`config.mk`:
```
export PLATFORM = ihp-sg13g2
export DESIGN_NAME = elevator_scheduler
export DESIGN_NICKNAME = d
export VERILOG_FILES = /design/src/rtl/elevator_scheduler.sv
export SDC_FILE = /design/constraint.sdc
export NUM_CORES = 1
export LEC_CHECK = 0
export ABC_AREA = 1
export BUFFER_PORTS_ARGS = -buffer_cell sg13g2_buf_2
export CAP_MARGIN = 40
export CORE_AREA = 18 18 91 94
export CTS_CLUSTER_DIAMETER = 60
export DETAILED_ROUTE_END_ITERATION = 8
export DIE_AREA = 0 0 109 112
export GPL_TIMING_DRIVEN = 0
export PLACE_DENSITY = 0.72
export SETUP_SLACK_MARGIN = 0.1
export SYNTH_ARGS = -nofsm -noshare
export SYNTH_HDL_FRONTEND = slang
export SYNTH_SLANG_ARGS = --single-unit
```
`constraint.sdc`:
```
create_clock -name clk -period 1.4 [get_ports clk]
set_clock_uncertainty 0.2 [all_clocks]
set_input_delay 0.21 -clock clk [delete_from_list [all_inputs] [get_ports clk]]
set_output_delay 0.21 -clock clk [all_outputs]
set_load 0.02 [all_outputs]
```
`src/rtl/elevator_scheduler.sv`:
```
`default_nettype none
// ============================================================================
//  Module      : elevator_scheduler
//  Description : Call scheduler and motion sequencer for a single car.
//                It latches floor calls and serves them in SCAN order, moving
//                one floor every MOVE_CYCLES and opening the door for
//                DOOR_CYCLES at each served floor.
//                Optional macro ELEV_ESTOP_EN adds the estop freeze input.
//  Revision    : 1.0  initial release
// ============================================================================
module elevator_scheduler #(
    parameter int NUM_FLOORS  = 4,
    parameter int MOVE_CYCLES = 4,
    parameter int DOOR_CYCLES = 8,
    localparam int FLOOR_W    = $clog2(NUM_FLOORS)
) (
    input  logic                  clk,
    input  logic                  rst,
`ifdef ELEV_ESTOP_EN
    input  logic                  estop,
`endif
    input  logic [NUM_FLOORS-1:0] req,
    output logic [FLOOR_W-1:0]    cf,
    output logic [NUM_FLOORS-1:0] pending,
    output logic                  dir_up,
    output logic                  moving,
    output logic                  door_open
);

    // Timer widths never collapse to zero bits when a cycle count is 1.
    localparam int MT_W = (MOVE_CYCLES > 1) ? $clog2(MOVE_CYCLES) : 1;
    localparam int DT_W = (DOOR_CYCLES > 1) ? $clog2(DOOR_CYCLES) : 1;

    localparam logic [MT_W-1:0]    C_MOVE_LAST = MT_W'(MOVE_CYCLES - 1);
    localparam logic [DT_W-1:0]    C_DOOR_LAST = DT_W'(DOOR_CYCLES - 1);
    localparam logic [FLOOR_W-1:0] C_TOP_FLOOR = FLOOR_W'(NUM_FLOORS - 1);
    localparam logic [FLOOR_W-1:0] C_ONE_FLOOR = FLOOR_W'(1);

    typedef enum logic [1:0] {
        S_IDLE      = 2'd0,
        S_MOVE_UP   = 2'd1,
        S_MOVE_DOWN = 2'd2,
        S_DOOR      = 2'd3
    } state_t;

    state_t                r_state;
    state_t                w_state_nxt;
    logic [FLOOR_W-1:0]    w_cf_nxt;
    logic [MT_W-1:0]       r_move_tmr;
    logic [MT_W-1:0]       w_move_tmr_nxt;
    logic [DT_W-1:0]       r_door_tmr;
    logic [DT_W-1:0]       w_door_tmr_nxt;
    logic [NUM_FLOORS-1:0] w_pending_nxt;
    logic                  w_dir_up_nxt;
    logic                  w_estop;
    logic                  w_above;
    logic                  w_below;

`ifdef ELEV_ESTOP_EN
    assign w_estop = estop;
`else
    assign w_estop = 1'b0;
`endif

    // Any latched call strictly above floor f.
    function automatic logic calls_above(input logic [NUM_FLOORS-1:0] p,
                                         input logic [FLOOR_W-1:0]    f);
        logic any;
        any = 1'b0;
        for (int i = 0; i < NUM_FLOORS; i++) begin
            if (i > int'(f)) any = any | p[i];
        end
        return any;
    endfunction

    // Any latched call strictly below floor f.
    function automatic logic calls_below(input logic [NUM_FLOORS-1:0] p,
                                         input logic [FLOOR_W-1:0]    f);
        logic any;
        any = 1'b0;
        for (int i = 0; i < NUM_FLOORS; i++) begin
            if (i < int'(f)) any = any | p[i];
        end
        return any;
    endfunction

    assign w_above = calls_above(pending, cf);
    assign w_below = calls_below(pending, cf);

    // Next-state, floor, timer and call-latch decisions from registered state.
    always_comb begin
        w_state_nxt    = r_state;
        w_cf_nxt       = cf;
        w_move_tmr_nxt = r_move_tmr;
        w_door_tmr_nxt = r_door_tmr;
        w_dir_up_nxt   = dir_up;
        w_pending_nxt  = pending | req;

        if (!w_estop) begin
            case (r_state)
                S_IDLE: begin
                    if (pending[cf]) begin
                        w_state_nxt = S_DOOR;
                    end else if (w_above && w_below) begin
                        w_state_nxt = dir_up ? S_MOVE_UP : S_MOVE_DOWN;
                    end else if (w_above) begin
                        w_state_nxt  = S_MOVE_UP;
                        w_dir_up_nxt = 1'b1;
                    end else if (w_below) begin
                        w_state_nxt  = S_MOVE_DOWN;
                        w_dir_up_nxt = 1'b0;
                    end
                end
                S_MOVE_UP: begin
                    if (r_move_tmr == C_MOVE_LAST) begin
                        w_move_tmr_nxt = '0;
                        if (cf != C_TOP_FLOOR) begin
                            w_cf_nxt = cf + C_ONE_FLOOR;
                            if (pending[w_cf_nxt])
                                w_state_nxt = S_DOOR;
                            else if (!calls_above(pending, w_cf_nxt))
                                w_state_nxt = S_IDLE;
                        end else begin
                            w_state_nxt = S_IDLE;
                        end
                    end else begin
                        w_move_tmr_nxt = r_move_tmr + MT_W'(1);
                    end
                end
                S_MOVE_DOWN: begin
                    if (r_move_tmr == C_MOVE_LAST) begin
                        w_move_tmr_nxt = '0;
                        if (cf != '0) begin
                            w_cf_nxt = cf - C_ONE_FLOOR;
                            if (pending[w_cf_nxt])
                                w_state_nxt = S_DOOR;
                            else if (!calls_below(pending, w_cf_nxt))
                                w_state_nxt = S_IDLE;
                        end else begin
                            w_state_nxt = S_IDLE;
                        end
                    end else begin
                        w_move_tmr_nxt = r_move_tmr + MT_W'(1);
                    end
                end
                default: begin
                    // A fresh call to this floor keeps the door open longer.
                    if (req[cf]) begin
                        w_door_tmr_nxt = '0;
                    end else if (r_door_tmr == C_DOOR_LAST) begin
                        w_door_tmr_nxt = '0;
                        w_state_nxt    = S_IDLE;
                    end else begin
                        w_door_tmr_nxt = r_door_tmr + DT_W'(1);
                    end
                end
            endcase
        end

        // The served floor's call is dropped on door entry and never relatched
        // while the door is open there.
        if (r_state == S_DOOR)
            w_pending_nxt[cf] = 1'b0;
        if ((w_state_nxt == S_DOOR) && (r_state != S_DOOR))
            w_pending_nxt[w_cf_nxt] = 1'b0;
    end

    // State, position, calls and registered status outputs.
    always_ff @(posedge clk or posedge rst) begin
        if (rst) begin
            r_state    <= S_IDLE;
            cf         <= '0;
            pending    <= '0;
            dir_up     <= 1'b1;
            moving     <= 1'b0;
            door_open  <= 1'b0;
            r_move_tmr <= '0;
            r_door_tmr <= '0;
        end else begin
            r_state    <= w_state_nxt;
            cf         <= w_cf_nxt;
            pending    <= w_pending_nxt;
            dir_up     <= w_dir_up_nxt;
            moving     <= !w_estop && ((w_state_nxt == S_MOVE_UP) ||
                                       (w_state_nxt == S_MOVE_DOWN));
            door_open  <= (w_state_nxt == S_DOOR);
            r_move_tmr <= w_move_tmr_nxt;
            r_door_tmr <= w_door_tmr_nxt;
        end
    end

endmodule
`default_nettype wire

```
==> flow_summary.yaml, run 1 <==
outcome:
  outcome: "complete, but fails checks"
  violations: "setup timing"
yosys:
  synth-seq-area-share_pct: 38.20
  yosysTopAreaCellShare_pct: 38.20
  yosysTopAreaCell: "dfrbpq_1"
  syn_avg_cell_area_um2: 12.00
  synthMuxAreaShare_pct: 0
  synth_nets: 177
  yosysUniqueCellTypes: 21
  synth-xor-area-share_pct: 2.829
  synth-seq-cells: 16
  synth-compound-area-share_pct: 8.750
  synth_cells: 171
  synth.area.top_cells: "dfrbpq_1 38%, nand2_1 16%, nor2_1 7.8%"
  synthSimpleGateAreaFrac_pct: 40.67
  syn_area_um2: 2052
  ys_warn_count: 1
  synth_comb_area_leader: "simple AND/OR/NAND/NOR gates"
global_routing:
  grt_pass1_vias: 1188
  grt_usage_pct: 4.866
  grt_pass1_wl_um: 6602
  grt_max_degree: 9
  antenna_found_initial: 0
  overflow: 0
route:
  finalWirelength_um: 4113
  wl_metal2_um: 2265
  routedWlPerCell_um: 19.40
  route.detailed.drc: 0
  metal3_length_um: 1720
  wl_metal4_um: 127
  avgViaCountPerCell: 5.646
  drt_pass1_iterations: 4
  vias: 1197
  drtAntennaViolNets: 0
  drt_iter0_markers: 97
critical_path:
  crit_fanout: 6
  r2r_slack_ns: -0.13
  slowest_stage: "dfrbpq_2"
  cpPeakStageDelay_ns: 0.21
  cp_cell_sequence: "buf_8, xnor2_1, nand2_1, nand2_1, nand2_2, nand2_2, nand2_2, nand2_2, nand2_2, nand2_2, nand3_1, buf_4, nor3_2, nor2b_1"
  critPathRequiredTime_ns: 1.27
  r2r-end: "pending[1]"
  worst-r2r-cell-count: 14
  crit_start: "cf[0]"
  timing.rr.start: "cf[0]"
  cpMostUsedCell: "nand2_2"
  cp-end-kind: "flip-flop"
  crit_path_start_kind: "flip-flop"
  worst_ep_arrival_time_ns: 1.40
  crit_type: "reg2reg"
power_and_ir_drop:
  clockPowerShare_pct: 8.6
  p_switching_mw: 1.182
  p_seq_share_pct: 34.6
  p_int_mw: 1.845
  p_leak_nw: 174.5
  power_per_cell_area_nw_per_um2: 1134
  comb_power_share_pct: 56.8
  p_sw_share_pct: 39.04
  ir_drop_uv: 11460
cells_and_area:
  drive_gt1_share_pct: 32.55
  antenna_cells: 0
  fin_nets: 218
  fin_area_um2: 2671
  synthToLayoutAreaGrowth_pct: 30.15
  final_cell_mix: "34 x nand2_1, 24 x inv_1, 19 x nand2_2, 19 x nor2_1"
  mostFrequentLayoutCell: "nand2_1"
sta:
  finalCritPeriodShare_pct: 109.3
  drv_fanout: 0
  layout_setup_ws_ns: -0.1301
  min_period_ns: 1.530
  setup_viol_count_final: 8
  finalHoldViolations: 0
  worst_pin_slew_ns: 0.2312
  max_slew_margin_pct: 90.78
  rsz0062_at_grt: "true"
  maxSlewViolCount: 0
  fmax_mhz: 653.6
cts:
  clockBufferDepth: 2
  cts_num_sinks: 16
  ctsHoldBuffers: 0
  clock-root-buffer: "buf_4"
  path_clk_slew_ns: 0.04
  clkLatencyLatePin_ns: 0.19
  cts_buffers: 5
  cts_tree: "built"
  h-tree-depth: 2
place:
  place.gp.congestion: 0.4815
  dp_hpwl_um: 2826
  dp_slack_ns: -0.3058
  port_buffers: 14
  dpl-instance-area_um2: 2212
floorplan:
  rows: 19
  die_h_um: 112
  start_util_pct: 39.42
  die_area_um2: 12210
  core_area_um2: 5206
  ios: 15
  dieWidth_um: 109
  nWellTaps: 0
worst_hold_path:
  min_path_type: "in2async"
run:
  drv_cap: 0
[flip-flops by register name, summed over array words and instances (netlist names)]
register,flops
dir_up,1
door_open,1
cf,2
r_move_tmr,2
r_door_tmr,3
pending,4
r_state,2
moving,1
[worst max-delay path, delay by kind of cell (launching register included)]
family                    cells  cell delay (ns)
xor gates and xnor gates      1             0.17
buffers and inverters         2             0.19
DFF                           1             0.21
and+or+nand+nor              11             0.63
[power groups by stage]
stage	clock network (mW)	logic, mW	registers [mW]
2_1_floorplan	0	0.884	1.08
3_3_place_gp	0	1.19	1.05
3_5_place_dp	0	1.20	1.06
4_1_cts	0.268	1.49	1.04
5_1_grt	0.287	1.88	1.07
6_report	0.261	1.72	1.05
[routing by layer]
layer | global-route usage [%] | vias up | share of wire, %
Metal5 | 0 | - | 0
Metal3 | 7.043 | 24 | 42
Metal2 | 13.38 | 550 | 55
Metal1 | - | 623 | -
Metal4 | 0 | 0 | 3.1
[cells in the mapped netlist (all sizes together)]
| cell type | number |
|---|---|
| and2 | 2 |
| nor2b | 7 |
| nand2 | 53 |
| a21o | 1 |
| nor2 | 24 |
| nor3 | 7 |
| dfrbpq | 16 |
| o21ai | 6 |
| inv | 27 |
| nand3 | 7 |
| xor2 | 2 |
| xnor2 | 2 |
| a21oi | 10 |
| nand2b | 1 |
| buf | 2 |
| a22oi | 2 |
| or2 | 1 |
| nand3b | 1 |
[per-stage QoR]
| stage | power [mW] | cells | util (%) | hold WS (ns) | setup TNS, ns |
|---|---|---|---|---|---|
| after CTS | 2.795 | 209 | 48.87 | 0.03598 | -0.4050 |
| after detailed placement | 2.265 | 189 | 42.49 | 0.07533 | -1.379 |
| after global placement | 2.243 | 185 | 41.93 | 0.07307 | -0.4995 |
| after global routing | 3.237 | 212 | 51.31 | 0.04731 | -1.347 |
| after floorplan | 1.969 | 171 | - | 0.05599 | 0 |
| final | 3.027 | 212 | 51.31 | 0.04451 | -0.6092 |
[worst max-delay path by stage]
| stage | cells past startpoint | slack [ns] | to |
|---|---|---|---|
| floorplan | 13 | 0.03 | pending[0] |
| global placement | 12 | -0.13 | pending[1] |
| detailed placement | 15 | -0.31 | pending[0] |
| CTS | 16 | -0.09 | pending[3] |
| global route | 16 | -0.21 | pending[0] |
| finish | 14 | -0.13 | pending[1] |
[final cells by class]
class                   count  area [µm²]
clock buffers               7       87.09
flip-flops and latches     16       789.3
inverters                  27       163.3
plain buffers               2       47.17
repair buffers             34       397.4
multi-input cells         126        1187
fillers                   315        2535
[repair_timing]
item	in CTS	in global routing
pin swaps	13	14
endpoints found under the setup margin	11	12
resized for setup	21	20
hold endpoints to repair	0	0
setup buffers	13	3
[cell families after synthesis]
| logic type | after synthesis |
|---|---|
| and+or+nand+nor | 103 |
| DFF | 16 |
| buffers and inverters | 29 |
| xor gates and xnor gates | 4 |
| AOI/OAI and AO/OA | 19 |
No activity file was read; power rests on OpenSTA's default activity.
==> run 2, diff against run 1 <==
CORE_AREA = 18 18 87 90   (was 18 18 91 94)
DIE_AREA = 0 0 105 108   (was 0 0 109 112)
PLACE_DENSITY = 0.78   (was 0.72)
==> flow_summary.yaml, run 2 (synthesized netlist as in run 1, its figures left out) <==
floorplan:
  start_util_pct: 43.94
  rows: 18
  core_area_um2: 4670
  die_area_um2: 11340
  nWellTaps: 0
  ios: 15
  die_h_um: 108
  dieWidth_um: 105
power_and_ir_drop:
  p_int_mw: 1.754
  p_switching_mw: 1.176
  comb_power_share_pct: 57.6
  clockPowerShare_pct: 6.5
  p_sw_share_pct: 40.13
  ir_drop_uv: 7040
  power_per_cell_area_nw_per_um2: 1114
  p_leak_nw: 143.4
  p_seq_share_pct: 35.9
cells_and_area:
  final_cells: 216
  fin_nets: 222
  fin_area_um2: 2631
  synthToLayoutAreaGrowth_pct: 28.21
  mostFrequentLayoutCell: "nand2_1"
  regMostFlops: "pending"
  final_cell_mix: "30 x nand2_1, 25 x buf_2, 24 x inv_1"
  largest_reg_flops: 4
  top_regs: "pending (4), r_door_tmr (3)"
  drive_gt1_share_pct: 34.72
  antenna_cells: 0
critical_path:
  critical_path.top_delay_family: "simple AND/OR/NAND/NOR gates"
  r2r-end: "pending[1]"
  cp_cell_sequence: "nor2_1, nand2_1, nand2_1, nand2_1, nor2_1, nor2_2, nor2b_1, nor2_2, nand2_2, nand3_1, buf_4, nor3_2, nor2b_1"
  r2r_slack_ns: -0.13
  crit_type: "reg2reg"
  crit_path_start_kind: "flip-flop"
  cpMostUsedCell: "nand2_1"
  critPathBufInv: 1
  crit_start: "pending[1]"
  critPathRequiredTime_ns: 1.27
  slowest_stage: "dfrbpq_1"
  worst-r2r-cell-count: 13
  worst_ep_arrival_time_ns: 1.41
  crit_fanout: 5
  cp-end-kind: "flip-flop"
  cpPeakStageDelay_ns: 0.23
  timing.rr.start: "pending[1]"
global_routing:
  overflow: 0
  grt_max_degree: 9
  antenna_found_initial: 0
  grt_usage_pct: 5.117
  grt_pass1_vias: 1111
  grt_pass1_wl_um: 6379
route:
  finalWirelength_um: 4094
  wl_metal4_um: 201
  avgViaCountPerCell: 5.417
  vias: 1170
  wl_metal2_um: 2208
  drt_pass1_iterations: 5
  drt_iter0_markers: 117
  metal3_length_um: 1683
  route.detailed.drc: 0
  drtAntennaViolNets: 0
  routedWlPerCell_um: 18.95
sta:
  finalCritPeriodShare_pct: 109.6
  setup_viol_count_final: 6
  max_slew_margin_pct: 89.79
  finalHoldViolations: 0
  layout_setup_ws_ns: -0.1339
  worst_pin_slew_ns: 0.2561
  rsz0062_at_grt: "true"
  min_period_ns: 1.534
  fmax_mhz: 651.9
  maxSlewViolCount: 0
  drv_fanout: 0
place:
  place.gp.congestion: 0.4624
  dpl-instance-area_um2: 2212
  dp_cells: 189
  port_buffers: 14
  dp_hpwl_um: 2857
cts:
  cts_buffers: 5
  clockBufferDepth: 2
  clock-root-buffer: "buf_2"
  path_clk_slew_ns: 0.05
  cts_num_sinks: 16
  clkLatencyLatePin_ns: 0.19
  h-tree-depth: 2
  cts_tree: "built"
outcome:
  outcome: "complete, but fails checks"
  violations: "setup timing"
worst_hold_path:
  min_path_type: "in2async"
run:
  drv_cap: 0
-- run 2: metal layers --
metal   vias up  share of wire [%]  global-route usage [%]
Metal1      629                  -                       -
Metal2      493                 54                   13.40
Metal3       48                 41                   7.650
Metal4        0                4.9                       0
Metal5        -                  0                       0
-- run 2: layout make-up --
| cell class | instances | area, µm² |
|---|---|---|
| Multi-Input combinational cell | 126 | 1190 |
| Timing Repair Buffer | 38 | 381.0 |
| Buffer | 2 | 47.17 |
| Clock buffer | 7 | 59.88 |
| Sequential cell | 16 | 789.3 |
| Inverter | 27 | 163.3 |
| Fill cell | 270 | 2039 |
-- run 2: power by group through the flow --
stage | combinational (mW) | clock [mW] | sequential [mW]
2_1_floorplan | 0.884 | 0 | 1.08
6_report | 1.69 | 0.190 | 1.05
3_5_place_dp | 1.22 | 0 | 1.06
3_3_place_gp | 1.20 | 0 | 1.06
4_1_cts | 1.52 | 0.195 | 1.04
5_1_grt | 1.87 | 0.216 | 1.06
-- run 2: worst max path at each step --
stage                             to  cells past startpoint
final                     pending[1]                     13
after global routing      pending[3]                     13
after CTS                 pending[1]                     14
after detailed placement  pending[2]                     15
after global placement    pending[0]                     12
after floorplan           pending[0]                     13
-- run 2: stage by stage --
step	setup WS (ns)	hold slack [ns]	utilization (%)	power, mW	setup TNS (ns)
2_1_floorplan	0.02744	0.05599	-	1.969	0
3_3_place_gp	-0.1148	0.06987	46.74	2.256	-0.4520
3_5_place_dp	-0.2962	0.07843	47.36	2.283	-1.412
4_1_cts	-0.07133	0.02059	53.54	2.753	-0.2777
5_1_grt	-0.2661	0.02029	56.33	3.145	-1.359
6_report	-0.1339	0.02651	56.33	2.930	-0.5982
-- run 2: what timing repair did --
action,CTS,global route
gates resized for setup,25,21
hold buffers,0,0
setup buffers,11,9
endpoints found under the setup margin,12,12
pin swaps,11,5
-- run 2: worst register-to-register path, stage by stage, from the launching register on --
cell and delay (ns):
dfrbpq_1 0.23, nor2_1 0.11, nand2_1 0.07, nand2_1 0.04
nand2_1 0.09, nor2_1 0.11, nor2_2 0.06, nor2b_1 0.09
nor2_2 0.06, nand2_2 0.04, nand3_1 0.09, buf_4 0.12
nor3_2 0.08, nor2b_1 0.04
==> run 3, diff against run 2 <==
PLACE_DENSITY = 0.75   (was 0.78)
clock period = 1.8 ns   (was 1.4 ns; I/O delays follow)
==> flow_summary.yaml, run 3 (synthesized netlist as in run 1, its figures left out) <==
cts:
  clkLatencyLatePin_ns: 0.19
  cts_tree: "built"
  cts_num_sinks: 16
  cts_buffers: 5
  clock-root-buffer: "buf_2"
  path_clk_slew_ns: 0.06
  clockBufferDepth: 2
  h-tree-depth: 2
global_routing:
  grt_pass1_vias: 1047
  overflow: 0
  grt_max_degree: 9
  antenna_found_initial: 0
  grt_usage_pct: 4.853
  grt_pass1_wl_um: 6026
critical_path:
  crit_start: "cf[1]"
  cpMostUsedCell: "nand2_1"
  worst_ep_arrival_time_ns: 1.50
  cpPeakStageDelay_ns: 0.20
  slowest_stage: "dfrbpq_2"
  cp_cell_sequence: "buf_8, buf_4, inv_2, nor2_2, nand2_1, nand2_1, nor2_2, nand2_1, nor2_1, nor2b_1, nor2_1, nand2_2, nand3_1, buf_4, nor3_1, nor2b_1"
  crit_fanout: 8
  critPathBufInv: 4
  crit_type: "reg2reg"
  crit_path_start_kind: "flip-flop"
  cp-end-kind: "flip-flop"
  critPathRequiredTime_ns: 1.68
  timing.rr.start: "cf[1]"
  critical_path.top_delay_family: "simple AND/OR/NAND/NOR gates"
cells_and_area:
  top_regs: "pending (4), r_door_tmr (3)"
  final_cell_mix: "44 x nand2_1, 26 x inv_1, 21 x nor2_1"
  antenna_cells: 0
  mostFrequentLayoutCell: "nand2_1"
  fin_nets: 211
  largest_reg_flops: 4
  synthToLayoutAreaGrowth_pct: 15.30
  drive_gt1_share_pct: 20.69
  regMostFlops: "pending"
floorplan:
  ios: 15
  dieWidth_um: 105
  die_h_um: 108
  die_area_um2: 11340
  nWellTaps: 0
  start_util_pct: 43.94
  rows: 18
  core_area_um2: 4670
place:
  dp_hpwl_um: 2833
  port_buffers: 14
  place.gp.congestion: 0.4477
sta:
  drv_fanout: 0
  setup_tns_ns: 0
  finalHoldViolations: 0
  hold_slack_ns: 0.08273
  min_period_ns: 1.627
  worst_pin_slew_ns: 0.2357
  fmax_mhz: 614.6
  max_slew_margin_pct: 90.60
  setup_viol_count_final: 0
  rsz0062_at_grt: "true"
  finalCritPeriodShare_pct: 90.40
  maxSlewViolCount: 0
route:
  vias: 1102
  drt_pass1_iterations: 4
  drt_iter0_markers: 73
  routedWlPerCell_um: 18.31
  finalWirelength_um: 3717
  avgViaCountPerCell: 5.429
  drtAntennaViolNets: 0
  route.detailed.drc: 0
worst_hold_path:
  min_path_type: "reg2reg"
  holdCritStartpoint: "r_move_tmr[1]"
power_and_ir_drop:
  power_per_cell_area_nw_per_um2: 847.1
  p_total_mw: 2.004
  ir_drop_uv: 6017
  p_leak_nw: 154.3
run:
  drv_cap: 0
outcome:
  outcome: "completed"
[run 3: cell count changes in the layout (fill, tap and decap cells not counted), moves of 2 or more]
cell | before | now
buf_2 | 25 | 20
nor3_2 | 4 | 2
nor3_1 | 3 | 5
nand2_2 | 23 | 9
inv_1 | 24 | 26
nand2_1 | 30 | 44
buf_1 | 16 | 10
nor2_2 | 9 | 3
nor2_1 | 15 | 21
[run 3: cell type report]
| type | count | area, µm² |
|---|---|---|
| Buffer | 2 | 47.17 |
| Clock buffer | 5 | 45.36 |
| Fill cell | 286 | 2304 |
| Inverter | 27 | 148.8 |
| Multi-Input combinational cell | 126 | 1100 |
| Sequential cell | 16 | 787.5 |
| Timing Repair Buffer | 27 | 237.7 |
[run 3: worst paths after layout]
check / cells after the start / slack [ns] / end
worst min register to register: 1 / 0.08 / r_move_tmr[1]
min in group asynchronous: 2 / 0.12 / r_state[1]
worst max register to register: 16 / 0.17 / pending[1]
worst max-delay path: 16 / 0.17 / pending[1]
max in group asynchronous: 4 / 0.70 / dir_up
worst min-delay path: 1 / 0.08 / r_move_tmr[1]
[run 3: per-layer routing]
metal	vias to the layer above	track usage [%]	routed length (µm)
Metal2	474	12.79	2098
Metal4	0	0.1234	127
Metal5	-	0	0
Metal3	27	7.099	1492
Metal1	601	-	-
[run 3: where the power goes]
| group | switching (mW) | internal [mW] |
|---|---|---|
| Combinational | 0.630 | 0.432 |
| Sequential | 0.0840 | 0.723 |
| Clock | 0.0792 | 0.0550 |
[run 3: per-stage QoR]
stage          setup slack [ns]  instance area [µm²]  std cells  utilization [%]
2_1_floorplan            0.3667                 2052        171                -
3_3_place_gp             0.2081                 2179        185            46.66
3_5_place_dp            0.03437                 2208        189            47.28
4_1_cts                  0.1277                 2259        194            48.37
5_1_grt                 0.03502                 2366        203            50.66
6_report                 0.1729                 2366        203            50.66
[run 3: worst register-to-register path, stage delays in order, from the launching register on]
cell,delay [ns]
dfrbpq_2,0.20
buf_8,0.07
buf_4,0.11
inv_2,0.05
nor2_2,0.12
nand2_1,0.07
nand2_1,0.06
nor2_2,0.05
nand2_1,0.04
nor2_1,0.04
nor2b_1,0.06
nor2_1,0.06
nand2_2,0.04
nand3_1,0.09
buf_4,0.11
nor3_1,0.11
nor2b_1,0.05
[run 3: repair_timing]
item                       in CTS  in global routing
setup endpoints to repair       4                  4
pin swaps                       1                  3
setup buffers                   0                  9
resized for setup               3                  7
hold buffers                    0                  0
